### src/rtl/sipo_pkg.sv
`default_nettype none
// ============================================================================
// Module   : sipo_pkg
// Purpose  : Shared types and constants for the sipo_frame assembler.
//            - sipo_state_t : frame FSM state encoding
//            - DEFAULT_WIDTH: default bits per frame
//            - cnt_bits()   : counter width needed to hold 0..modulus
// Revision : 1.0 - initial release
// ============================================================================
package sipo_pkg;

   typedef enum logic [1:0] {
      IDLE   = 2'd0,   // no bits of the current frame held
      SHIFT  = 2'd1,   // partial frame held
      PARITY = 2'd2    // all data bits held, waiting for the parity bit
   } sipo_state_t;

   localparam int DEFAULT_WIDTH = 8;

   function automatic int cnt_bits(input int modulus);
      return $clog2(modulus + 1);
   endfunction

endpackage : sipo_pkg
`default_nettype wire

### src/rtl/sipo_bitcnt.sv
`default_nettype none
// ============================================================================
// Module   : sipo_bitcnt
// Purpose  : Bit-position counter for the frame assembler. Counts enabled
//            bits from 0 up to MODULUS-1 and returns to 0 on the bit after
//            that. A synchronous clear forces 0 and wins over inc.
// Ports    : Clk   - clock, rising edge
//            nRst  - asynchronous active-low reset
//            clr   - synchronous clear to 0
//            inc   - advance the count on this edge
//            count - current count (0..MODULUS-1)
//            last  - count is at MODULUS-1 (next inc wraps to 0)
// Revision : 1.0 - initial release
// ============================================================================
module sipo_bitcnt
   import sipo_pkg::*;
#(
   parameter int MODULUS = DEFAULT_WIDTH,
   parameter int CNT_W   = cnt_bits(MODULUS)
) (
   input  logic             Clk,
   input  logic             nRst,
   input  logic             clr,
   input  logic             inc,
   output logic [CNT_W-1:0] count,
   output logic             last
);

   logic [CNT_W-1:0] count_q;
   logic [CNT_W-1:0] count_d;

   assign last  = (count_q == CNT_W'(MODULUS - 1));
   assign count = count_q;

   always_comb begin
      count_d = count_q;
      if (clr) begin
         count_d = '0;
      end else if (inc) begin
         count_d = last ? '0 : count_q + CNT_W'(1);
      end
   end

   always_ff @(posedge Clk or negedge nRst) begin
      if (!nRst) begin
         count_q <= '0;
      end else begin
         count_q <= count_d;
      end
   end

endmodule : sipo_bitcnt
`default_nettype wire

### src/rtl/sipo_frame.sv
`default_nettype none
// ============================================================================
// Module   : sipo_frame
// Purpose  : Serial-in, parallel-out frame assembler. Shifts one bit per
//            enabled clock (first bit lands in the MSB) and publishes each
//            completed WIDTH-bit word on a held Data register together with
//            a one-cycle Valid strobe.
// Build    : define SIPO_PARITY_EN to append an even-parity bit to every
//            frame; the result of the check appears on ParErr.
// Ports    : Clk    - clock, rising edge
//            nRst   - asynchronous active-low reset
//            SerIn  - serial data bit
//            Enable - sample SerIn on this edge
//            Clear  - synchronous frame abort (priority over Enable)
//            Data   - last completed frame, MSB = first bit received
//            Valid  - one-cycle strobe, Data updated on the preceding edge
//            Busy   - a partial frame is held
//            ParErr - (SIPO_PARITY_EN only) parity check of the last frame
// Revision : 1.0 - initial release
// ============================================================================
module sipo_frame
   import sipo_pkg::*;
#(
   parameter int WIDTH = DEFAULT_WIDTH
) (
   input  logic             Clk,
   input  logic             nRst,
   input  logic             SerIn,
   input  logic             Enable,
   input  logic             Clear,
   output logic [WIDTH-1:0] Data,
   output logic             Valid,
   output logic             Busy
`ifdef SIPO_PARITY_EN
   ,
   output logic             ParErr
`endif
);

`ifdef SIPO_PARITY_EN
   localparam int FRAME_LEN = WIDTH + 1;
`else
   localparam int FRAME_LEN = WIDTH;
`endif
   localparam int CNT_W = cnt_bits(FRAME_LEN);

   sipo_state_t      state_q, state_d;
   logic [WIDTH-1:0] shreg_q, shreg_d;
   logic [WIDTH-1:0] data_q,  data_d;
   logic             valid_q, valid_d;
   logic             busy_q,  busy_d;
`ifdef SIPO_PARITY_EN
   logic             parerr_q, parerr_d;
`endif

   logic [CNT_W-1:0] cnt_count;
   logic             cnt_last;

   // The counter tracks the bit position of the whole frame (including the
   // parity bit when that is built in); the FSM only steers data flow.
   sipo_bitcnt #(
      .MODULUS (FRAME_LEN),
      .CNT_W   (CNT_W)
   ) u_bitcnt (
      .Clk   (Clk),
      .nRst  (nRst),
      .clr   (Clear),
      .inc   (Enable & ~Clear),
      .count (cnt_count),
      .last  (cnt_last)
   );

   always_comb begin
      state_d  = state_q;
      shreg_d  = shreg_q;
      data_d   = data_q;
      valid_d  = 1'b0;
      busy_d   = (cnt_count != '0);
`ifdef SIPO_PARITY_EN
      parerr_d = parerr_q;
`endif

      if (Clear) begin
         // Abort wins even over a completing edge: the frame is dropped.
         state_d  = IDLE;
         shreg_d  = '0;
         busy_d   = 1'b0;
`ifdef SIPO_PARITY_EN
         parerr_d = 1'b0;
`endif
      end else if (Enable) begin
         // After this edge the count is either advanced (non-zero) or has
         // wrapped on the final bit of the frame.
         busy_d = ~cnt_last;
         case (state_q)
            IDLE, SHIFT: begin
               shreg_d = {shreg_q[WIDTH-2:0], SerIn};
`ifdef SIPO_PARITY_EN
               // Last data bit moves to PARITY; the word is published only
               // once the parity bit arrives.
               state_d = (cnt_count == CNT_W'(WIDTH - 1)) ? PARITY : SHIFT;
`else
               if (cnt_last) begin
                  data_d  = shreg_d;
                  valid_d = 1'b1;
                  state_d = IDLE;
               end else begin
                  state_d = SHIFT;
               end
`endif
            end
`ifdef SIPO_PARITY_EN
            PARITY: begin
               // Parity bit is checked but never shifted into the word.
               data_d   = shreg_q;
               valid_d  = 1'b1;
               parerr_d = (^shreg_q) ^ SerIn;
               state_d  = IDLE;
            end
`endif
            default: begin
               state_d = IDLE;
            end
         endcase
      end
   end

   always_ff @(posedge Clk or negedge nRst) begin
      if (!nRst) begin
         state_q  <= IDLE;
         shreg_q  <= '0;
         data_q   <= '0;
         valid_q  <= 1'b0;
         busy_q   <= 1'b0;
`ifdef SIPO_PARITY_EN
         parerr_q <= 1'b0;
`endif
      end else begin
         state_q  <= state_d;
         shreg_q  <= shreg_d;
         data_q   <= data_d;
         valid_q  <= valid_d;
         busy_q   <= busy_d;
`ifdef SIPO_PARITY_EN
         parerr_q <= parerr_d;
`endif
      end
   end

   assign Data  = data_q;
   assign Valid = valid_q;
   assign Busy  = busy_q;
`ifdef SIPO_PARITY_EN
   assign ParErr = parerr_q;
`endif

endmodule : sipo_frame
`default_nettype wire

### config.mk
export PLATFORM = ihp-sg13g2
export DESIGN_NAME = sipo_frame
export DESIGN_NICKNAME = d
export VERILOG_FILES = /design/src/rtl/sipo_pkg.sv /design/src/rtl/sipo_bitcnt.sv /design/src/rtl/sipo_frame.sv
export SDC_FILE = /design/constraint.sdc
export NUM_CORES = 1
export LEC_CHECK = 0
export BUFFER_PORTS_ARGS = -buffer_cell sg13g2_buf_4
export CORE_UTILIZATION = 35
export DETAILED_ROUTE_END_ITERATION = 8
export PLACE_DENSITY = 0.66
export SYNTH_ARGS = -nofsm -noshare
export SYNTH_HDL_FRONTEND = slang
export SYNTH_SLANG_ARGS = --single-unit
### constraint.sdc
create_clock -name Clk -period 1.2 [get_ports Clk]
set_input_delay 0.24 -clock Clk [delete_from_list [all_inputs] [get_ports Clk]]
set_output_delay 0.24 -clock Clk [all_outputs]
set_load 0.05 [all_outputs]
==> impl_metrics.toml, run 1 <==
[status]
status = "complete, no violations"

[global_route]
grt_busiest_layer = "Metal2"
grt.metal4_usage = 0
grt_max_degree = 9
grt_pass1_vias = 642
grt_overflow = 0
grt_usage = 0.0366
grt_pass1_wl_um = 3960
metal2_usage = 0.0939
use_metal3 = 0.0576
antenna_found_initial = 0

[synthesis]
synth_cells = 70
yosysWarnings = 1
synth.area.top_cells = "dfrbpq_1, mux2_1, a21oi_1"
yosysUniqueCellTypes = 18
synthFlopType = "dfrbpq_1"
syn-cell-area_um2 = 1560
synth_top_area_share = 0.658
synthMostInstantiatedCell = "dfrbpq_1"
synth_area_leader_cell = "dfrbpq_1"
ys_seq_area_frac = 0.658
synth_seq_cells = 21
synthTopCellsByCount = "dfrbpq_1, a21oi_1, mux2_1, nand2_1, nand2b_1"
avgSynthCellArea_um2 = 22.3
synth_nets = 75

[run]
cap_violations = 0

[pwr]
switching_power_uw = 191
p_leak_nw = 161
intPower_mw = 1.07
power_frac_clock = 0.194
power_frac_comb = 0.044
power_density_nw_per_um2 = 687
p_sw_frac = 0.152
total_power_mw = 1.26
seq_power_share = 0.762
ir_drop_mv = 3.71

[detailed_routing]
via_count = 568
metal2Wirelength_um = 1150
ant_nets = 0
avgRoutedWirePerCell_um = 23.7
dr_wl_metal4_um = 21
via_per_inst = 5.92
routed_wl_um = 2280
dr.pass1.iters = 4
drt_iter0_drc = 42
drc = 0
wl_metal3_um = 1110

[layout]
drive_gt1_frac = 0.208
fin_area_um2 = 1840
area_delta_synth_final_pct = 17.4
fin_cells = 96
layout.nets = 100
antennaDiodeCount = 0

[floorplan]
tap_cells = 0
io_pins = 15
fp.dieArea_um2 = 10400
start_util = 0.367
core_area_um2 = 4260
row_count = 17
die_y_um = 102
dieWidth_um = 102

[placed_design]
dp_slack_ns = 0.138
placed_cells = 88
gp_congestion = 0.469
dp_hpwl_um = 1680
numPortBuffers = 14
place_area_um2 = 1770

[clock_network]
clkTransAtPathRegs_ns = 0.07
cts_tree = "built"
hold_buffers = 0
cts.sinks = 21
clkLatencyLatePin_ns = 0.20
clockRootBuffer = "buf_2"
cts.path.max_buffers = 2
numCtsBuffers = 5
htree_levels = 2
post_cts.repair.setup_buffers = 0
post_cts_resized = 0

[sta]
tightest_slew_ns = 0.205
rsz0062_at_grt = "false"
clock_skew_ns = 0.00773
fmax_ghz = 0.996
slew_viol_final = 0
drv_fanout = 0
fin_crit_ns = 1.00
slew_headroom = 0.918
hold_viol = 0
min_period_over_period = 0.837
setup_ws_ns = 0.196
finalSetupViolations = 0
fin_tns_setup_ns = 0

[worst_setup_path]
path_buf_inv = 1
crit_arrival_ns = 1.08
crit_slowest_cell = "dfrbpq_1"
start_kind = "register"
required_ns = 1.28
critPathKind = "reg -> reg"
path_max_fanout = 5
cp_top_family = "simple AND/OR/NAND/NOR gates"
reg2reg_setup_slack_ns = 0.20
critPathMaxStageDelay_ns = 0.25
endpoint_kind = "register"
path_cells = "nand4_1, or3_1, buf_1, mux2_1"

[worst_hold_path]
hold_path_class = "in -> reg"
-- stage by stage --
step | util | hold slack [ns]
final | 0.431 | 0.176
after global routing | 0.431 | 0.155
after CTS | 0.431 | 0.169
after detailed placement | 0.417 | 0.302
after global placement | 0.417 | 0.295
after floorplan | - | 0.268
-- power by group through the flow --
| stage | logic [mW] | clock network, mW | registers [mW] |
|---|---|---|---|
| final | 0.0549 | 0.245 | 0.961 |
| after CTS | 0.0557 | 0.255 | 0.960 |
| after global placement | 0.0551 | 0 | 0.978 |
| after global routing | 0.0615 | 0.283 | 0.959 |
| after floorplan | 0.0255 | 0 | 0.983 |
| after detailed placement | 0.0554 | 0 | 0.979 |
-- state kept, by name, indices dropped and copies added, names as in the netlist --
signal and flops:
Busy 1, Data 8, Valid 1, shreg_q 7, u_bitcnt.count 4
-- cell families after synthesis --
group                     after synthesis  synth area share
AOI/OAI and AO/OA                       8            0.0464
buffers and inverters                   5            0.0371
xor gates and xnor gates                3            0.0278
muxes                                   8            0.0928
and+or+nand+nor                        25             0.138
DFF                                    21             0.658
-- placed cells by master (no fill, tap or decap) --
master,netlist,layout
or4_1,1,1
and2_1,1,1
xor2_1,2,2
nand2b_1,7,7
xnor2_1,1,1
a21oi_1,8,8
buf_2,0,6
nor2_1,4,4
nand2_1,8,8
mux2_1,8,8
nand4_1,1,1
nor2b_1,1,1
or3_1,1,1
buf_4,1,14
nand3_1,1,1
buf_1,2,7
dfrbpq_1,21,21
inv_1,1,4
-- worst paths after layout --
path,from,end,depth (start not counted)
max,u_bitcnt.count[0],Data[5],4
min,Clear,shreg_q[0],2
max reg2reg,u_bitcnt.count[0],Data[5],4
min reg2reg,shreg_q[6],shreg_q[6],2
max in group asynchronous,nRst,shreg_q[5],2
min in group asynchronous,nRst,Data[3],1
-- metal layers --
metal | vias to the layer above | share of wire
Metal5 | - | 0
Metal4 | 0 | 0.0092
Metal3 | 8 | 0.49
Metal2 | 261 | 0.50
Metal1 | 299 | -
-- layout make-up --
| class | count | area, um2 |
|---|---|---|
| fillers | 257 | 2420 |
| repair buffers | 22 | 263 |
| clock buffers | 5 | 45.4 |
| inverters | 1 | 5.44 |
| multi-input cells | 44 | 477 |
| clock inverters | 3 | 16.3 |
| flip-flops and latches | 21 | 1030 |
Power figures use the tool's default switching activity.
==> inputs of run 2 (changes only) <==
==> constraint.sdc (replaced) <==
create_clock -name Clk -period 1 [get_ports Clk]
set_input_delay 0.2 -clock Clk [delete_from_list [all_inputs] [get_ports Clk]]
set_output_delay 0.2 -clock Clk [all_outputs]
set_load 0.05 [all_outputs]
==> run 2 against run 1 <==
Compared with the run above:
- via count down 5.5%
- sequential cell count unchanged
- register-to-register slack worse by 0.09 ns
- count of clock-buffer cells in the layout unchanged
- clock power up 16%
- clock skew about the same
- critical path depth unchanged
- hold slack worse by 0.021 ns
- critical path type unchanged
- critical endpoint is now Data[3]
==> impl_metrics.toml, run 2 (same netlist as run 1, synthesis figures left out) <==
[worst_hold_path]
min_path_cells = 2
hold_path_class = "in -> reg"
min_to = "shreg_q[1]"
worstHoldStart = "Clear"

[worst_setup_path]
required_ns = 1.07
crit_slowest_cell = "dfrbpq_2"
reg2reg_setup_slack_ns = 0.10
crit_arrival_ns = 0.97
r2r-start = "u_bitcnt.count[0]"
path_max_fanout = 5
path_cells = "nand4_1, or3_1, buf_2, mux2_1"
r2r_end = "Data[3]"
endpoint_kind = "register"
ff2ff_path_depth = 4
critPathMaxStageDelay_ns = 0.22
startpoint = "u_bitcnt.count[0]"
start_kind = "register"
critPathKind = "reg -> reg"

[status]
status = "complete, no violations"

[global_route]
grt_overflow = 0
grt_pass1_vias = 593
antenna_found_initial = 0
grt_pass1_wl_um = 3920
grt_usage = 0.0351
grt_max_degree = 9

[layout]
drive_gt1_frac = 0.258
layout_commonest_cell = "dfrbpq_1"
nFillCells = 271
largest_reg_flops = 8
seq_area_um2 = 1030
layout_common_cells = "dfrbpq_1, buf_4"
layout.nets = 101
multi_input_area_um2 = 477
area_delta_synth_final_pct = 18.4
fin_area_um2 = 1850
antennaDiodeCount = 0

[pwr]
p_sw_frac = 0.145
ir_drop_mv = 5.26
power_frac_clock = 0.188
p_leak_nw = 156
power_frac_comb = 0.044
power_density_nw_per_um2 = 812
intPower_mw = 1.29
switching_power_uw = 218
seq_power_share = 0.768

[detailed_routing]
drt_iter0_drc = 30
routed_wl_um = 2240
via_count = 537
ant_nets = 0
dr_wl_metal4_um = 0
via_per_inst = 5.54
dr.pass1.iters = 4
drc = 0
metal2Wirelength_um = 1230
wl_metal3_um = 1010
avgRoutedWirePerCell_um = 23.1
dr.max_layer_used = "Metal3"

[floorplan]
start_util = 0.367
fp.dieArea_um2 = 10400
io_pins = 15
die_y_um = 102
row_count = 17
dieWidth_um = 102
tap_cells = 0
core_area_um2 = 4260

[sta]
fin_tns_setup_ns = 0
rsz0062_at_grt = "false"
slew_headroom = 0.910
clock_skew_ns = 0.00773
setup_ws_ns = 0.102
hold_viol = 0
slew_viol_final = 0
fin_crit_ns = 0.898
min_period_over_period = 0.898
drv_fanout = 0
tightest_slew_ns = 0.225
finalSetupViolations = 0
fmax_ghz = 1.11

[placed_design]
numPortBuffers = 14
dp_hpwl_um = 1690
gp_congestion = 0.468
place_area_um2 = 1780
dp_slack_ns = 0.0351

[run]
cap_violations = 0

[clock_network]
cts_tree = "built"
clkTransAtPathRegs_ns = 0.07
clockRootBuffer = "buf_2"
numCtsBuffers = 5
cts.sinks = 21
hold_buffers = 0
clkLatencyLatePin_ns = 0.19
cts.path.max_buffers = 2
htree_levels = 2
==> run 2: cell types whose count changed in the layout (fill, tap and decap cells not counted) <==
cell	change
dfrbpq_2	+3
buf_2	+2
dfrbpq_1	-3
buf_1	-1
==> run 2: power by group through the flow <==
stage | Clock [mW] | Sequential (mW) | Combinational (mW)
CTS | 0.295 | 1.15 | 0.0672
global route | 0.338 | 1.15 | 0.0728
floorplan | 0 | 1.18 | 0.0306
finish | 0.283 | 1.16 | 0.0661
global placement | 0 | 1.17 | 0.0655
detailed placement | 0 | 1.17 | 0.0668
==> run 2: cell type report <==
cell class | instances | area share
multi-input cells | 44 | 0.258
flip-flops and latches | 21 | 0.558
inverters | 1 | 0.00294
repair buffers | 23 | 0.148
clock buffers | 5 | 0.0245
clock inverters | 3 | 0.00881
==> run 2: stage by stage <==
| step | cells | utilization | hold WS, ns | power, mW |
|---|---|---|---|---|
| 2_1_floorplan | 70 | - | 0.253 | 1.21 |
| 3_3_place_gp | 89 | 0.419 | 0.292 | 1.24 |
| 6_report | 97 | 0.435 | 0.155 | 1.50 |
| 5_1_grt | 97 | 0.435 | 0.136 | 1.56 |
| 4_1_cts | 97 | 0.434 | 0.153 | 1.51 |
| 3_5_place_dp | 89 | 0.419 | 0.296 | 1.24 |
==> run 2: worst max path at each step <==
stage	to	slack [ns]
after detailed placement	Data[6]	0.04
final	Data[3]	0.10
after global placement	Data[7]	0.05
after floorplan	Data[0]	0.1
after CTS	Data[6]	0.07
after global routing	Data[2]	0.01
==> run 2: worst max-delay path, delay by kind of cell (launching register included) <==
kind | cells | cell delay (ns)
buffers and inverters | 1 | 0.12
DFF | 1 | 0.22
muxes | 1 | 0.14
and+or+nand+nor | 2 | 0.31
==> run 2: routing by layer <==
| layer | GRT usage | up-vias |
|---|---|---|
| Metal1 | - | 299 |
| Metal2 | 0.0907 | 238 |
| Metal3 | 0.0548 | 0 |
| Metal4 | 0 | 0 |
| Metal5 | 0 | - |
==> run 2: repair_timing <==
action	in CTS	in global routing
setup endpoints to repair	0	8
setup buffers	0	0
resized for setup	0	4
==> inputs of run 3 (changes only) <==
--- a/config.mk
+++ b/config.mk
@@ -11,4 +11,5 @@
 export PLACE_DENSITY = 0.66
 export SYNTH_ARGS = -nofsm -noshare
 export SYNTH_HDL_FRONTEND = slang
+export SYNTH_HIERARCHICAL = 1
 export SYNTH_SLANG_ARGS = --single-unit
==> constraint.sdc (replaced) <==
create_clock -name Clk -period 0.9 [get_ports Clk]
set_input_delay 0.18 -clock Clk [delete_from_list [all_inputs] [get_ports Clk]]
set_output_delay 0.18 -clock Clk [all_outputs]
set_load 0.05 [all_outputs]
==> run 3 against run 2 <==
Compared with the run above:
- fmax grew 1.9%
- clock skew decreased by 0.0036 ns
- synthesized area increased by 1.2%
- sequential power is 9% higher
- utilization increased by 1.5 points
- sequential cell count stayed put
- count of clock-buffer cells in the layout is the same
- via count up 11%
- cell area is 4.2% higher
- critical path depth is 1 higher
- global-route usage hardly changed
- synthesized cell count up 2.9%
==> impl_metrics.toml, run 3 <==
[detailed_routing]
drc = 0
dr.pass1.iters = 2
via_per_inst = 5.63
via_count = 597
drt_iter0_drc = 33
routed_wl_um = 2440
dr_wl_metal4_um = 17
metal2Wirelength_um = 1410
ant_nets = 0
avgRoutedWirePerCell_um = 23.0
wl_metal3_um = 1010

[worst_hold_path]
min_path_cells = 2
hold_path_class = "in -> reg"
worstHoldStart = "Clear"
min_to = "shreg_q[0]"

[worst_setup_path]
path_max_fanout = 4
ff2ff_path_depth = 5
critPathKind = "reg -> reg"
start_kind = "register"
endpoint_kind = "register"
r2r_end = "Data[6]"
crit_arrival_ns = 0.96
reg2reg_setup_slack_ns = 0.02
required_ns = 0.98
startpoint = "u_bitcnt/count[3]"
r2r-start = "u_bitcnt/count[3]"

[pwr]
power_density_nw_per_um2 = 868
p_leak_nw = 157
ir_drop_mv = 8.26

[synthesis]
synth_seq_cells = 21
ys_seq_area_frac = 0.650
yosysWarnings = 4
synth_area_leader_cell = "dfrbpq_1"
synth.area.top_cells = "dfrbpq_1, mux2_1, a21oi_1"
synthFlopType = "dfrbpq_1"
synth_nets = 77
synth_cells = 72
yosysUniqueCellTypes = 18
avgSynthCellArea_um2 = 22.0
synthTopCellsByCount = "dfrbpq_1, mux2_1, nand2_1"
syn-cell-area_um2 = 1580
synthMostInstantiatedCell = "dfrbpq_1"
synth_top_area_share = 0.650

[clock_network]
cts_tree = "built"
cts.sinks = 21
cts.path.max_buffers = 2
clockRootBuffer = "buf_2"
hold_buffers = 0
clkLatencyLatePin_ns = 0.20
numCtsBuffers = 5
htree_levels = 2
clkTransAtPathRegs_ns = 0.07

[floorplan]
die_y_um = 102
core_area_um2 = 4290
start_util = 0.369
io_pins = 15
tap_cells = 0
fp.dieArea_um2 = 10500
row_count = 17
dieWidth_um = 102

[sta]
finalSetupViolations = 0
setup_ws_ns = 0.0194
fmax_ghz = 1.14
min_period_over_period = 0.978
fin_crit_ns = 0.881
tightest_slew_ns = 0.162
whs_ns = 0.134
rsz0062_at_grt = "true"
hold_viol = 0
slew_viol_final = 0
slew_headroom = 0.936
clock_skew_ns = 0.00414
drv_fanout = 0

[layout]
largest_reg_flops = 8
layout.nets = 110
drive_gt1_frac = 0.245
antennaDiodeCount = 0
layout_commonest_cell = "dfrbpq_1"
area_delta_synth_final_pct = 22.0
nFillCells = 256
layout_common_cells = "dfrbpq_1, buf_4, buf_1"
fin_cells = 106

[global_route]
grt_max_degree = 9
grt_pass1_wl_um = 3830
grt_pass1_vias = 632
grt_usage = 0.0356
antenna_found_initial = 0
grt_overflow = 0

[placed_design]
dp_slack_ns = 0.00732
dp_hpwl_um = 1720
gp_congestion = 0.451
numPortBuffers = 14
placed_cells = 93

[status]
status = "complete, no violations"

[run]
cap_violations = 0
-- run 3: changes by cell type after synthesis, moves of 2 or more --
cell    delta
and4_1     +2
buf_1      -2
buf_2      +2
inv_1      +2
-- run 3: cell families (layout without fill, tap and decap cells) --
group / after synthesis / count (layout) / share of synthesized area
xor gates and xnor gates: 3 / 3 / 0.0275
and+or+nand+nor: 25 / 25 / 0.141
DFF: 21 / 21 / 0.650
AOI/OAI and AO/OA: 8 / 8 / 0.0493
buffers and inverters: 7 / 41 / 0.0401
muxes: 8 / 8 / 0.0917
-- run 3: cell type report --
class,instances,area [um2],share of cell area
clock inverter,3,16.3,0.00846
sequential,21,1030,0.535
multi-input combinational,44,494,0.256
clock buffer,5,45.4,0.0235
timing repair buffer,30,325,0.168
inverter,3,18.1,0.00940
-- run 3: metrics by stage --
step / setup TNS, ns / area [um2] / total power [mW] / util
CTS: 0 / 1900 / 1.68 / 0.442
global placement: 0 / 1830 / 1.37 / 0.426
global route: -0.306 / 1930 / 1.73 / 0.450
detailed placement: 0 / 1830 / 1.37 / 0.426
floorplan: 0 / 1590 / 1.33 / -
finish: 0 / 1930 / 1.68 / 0.450
-- run 3: where the power goes --
part	switching, mW	internal [mW]
Sequential	0.00452	1.27
Clock	0.208	0.121
Combinational	0.0415	0.0331
-- run 3: worst max-delay path: stages, from the launching register on --
cell	delay, ns
dfrbpq_1	0.20
inv_2	0.03
and4_1	0.15
nand3b_1	0.11
buf_2	0.13
mux2_1	0.14
-- run 3: what timing repair did --
item / in CTS / in global routing
setup endpoints to repair: 8 / 8
pin swaps: 2 / 1
setup buffers: 1 / 4
resized for setup: 0 / 3
gates cloned: 0 / 0
-- run 3: per-layer routing --
metal,vias to the layer above,share of wire,track usage
Metal3,4,0.41,0.0517
Metal2,270,0.58,0.0970
Metal1,323,-,-
Metal4,0,0.0070,0
Metal5,-,0,0
-- run 3: worst max-delay path by stage --
stage                     slack, ns  cells past startpoint           endpoint
final                          0.02                      5            Data[6]
after floorplan               0.003                      6  u_bitcnt/count[2]
after global routing          -0.05                      4            Data[6]
after CTS                     0.002                      5            Data[6]
after detailed placement      0.007                      5            Data[2]
after global placement         0.05                      5            Data[7]
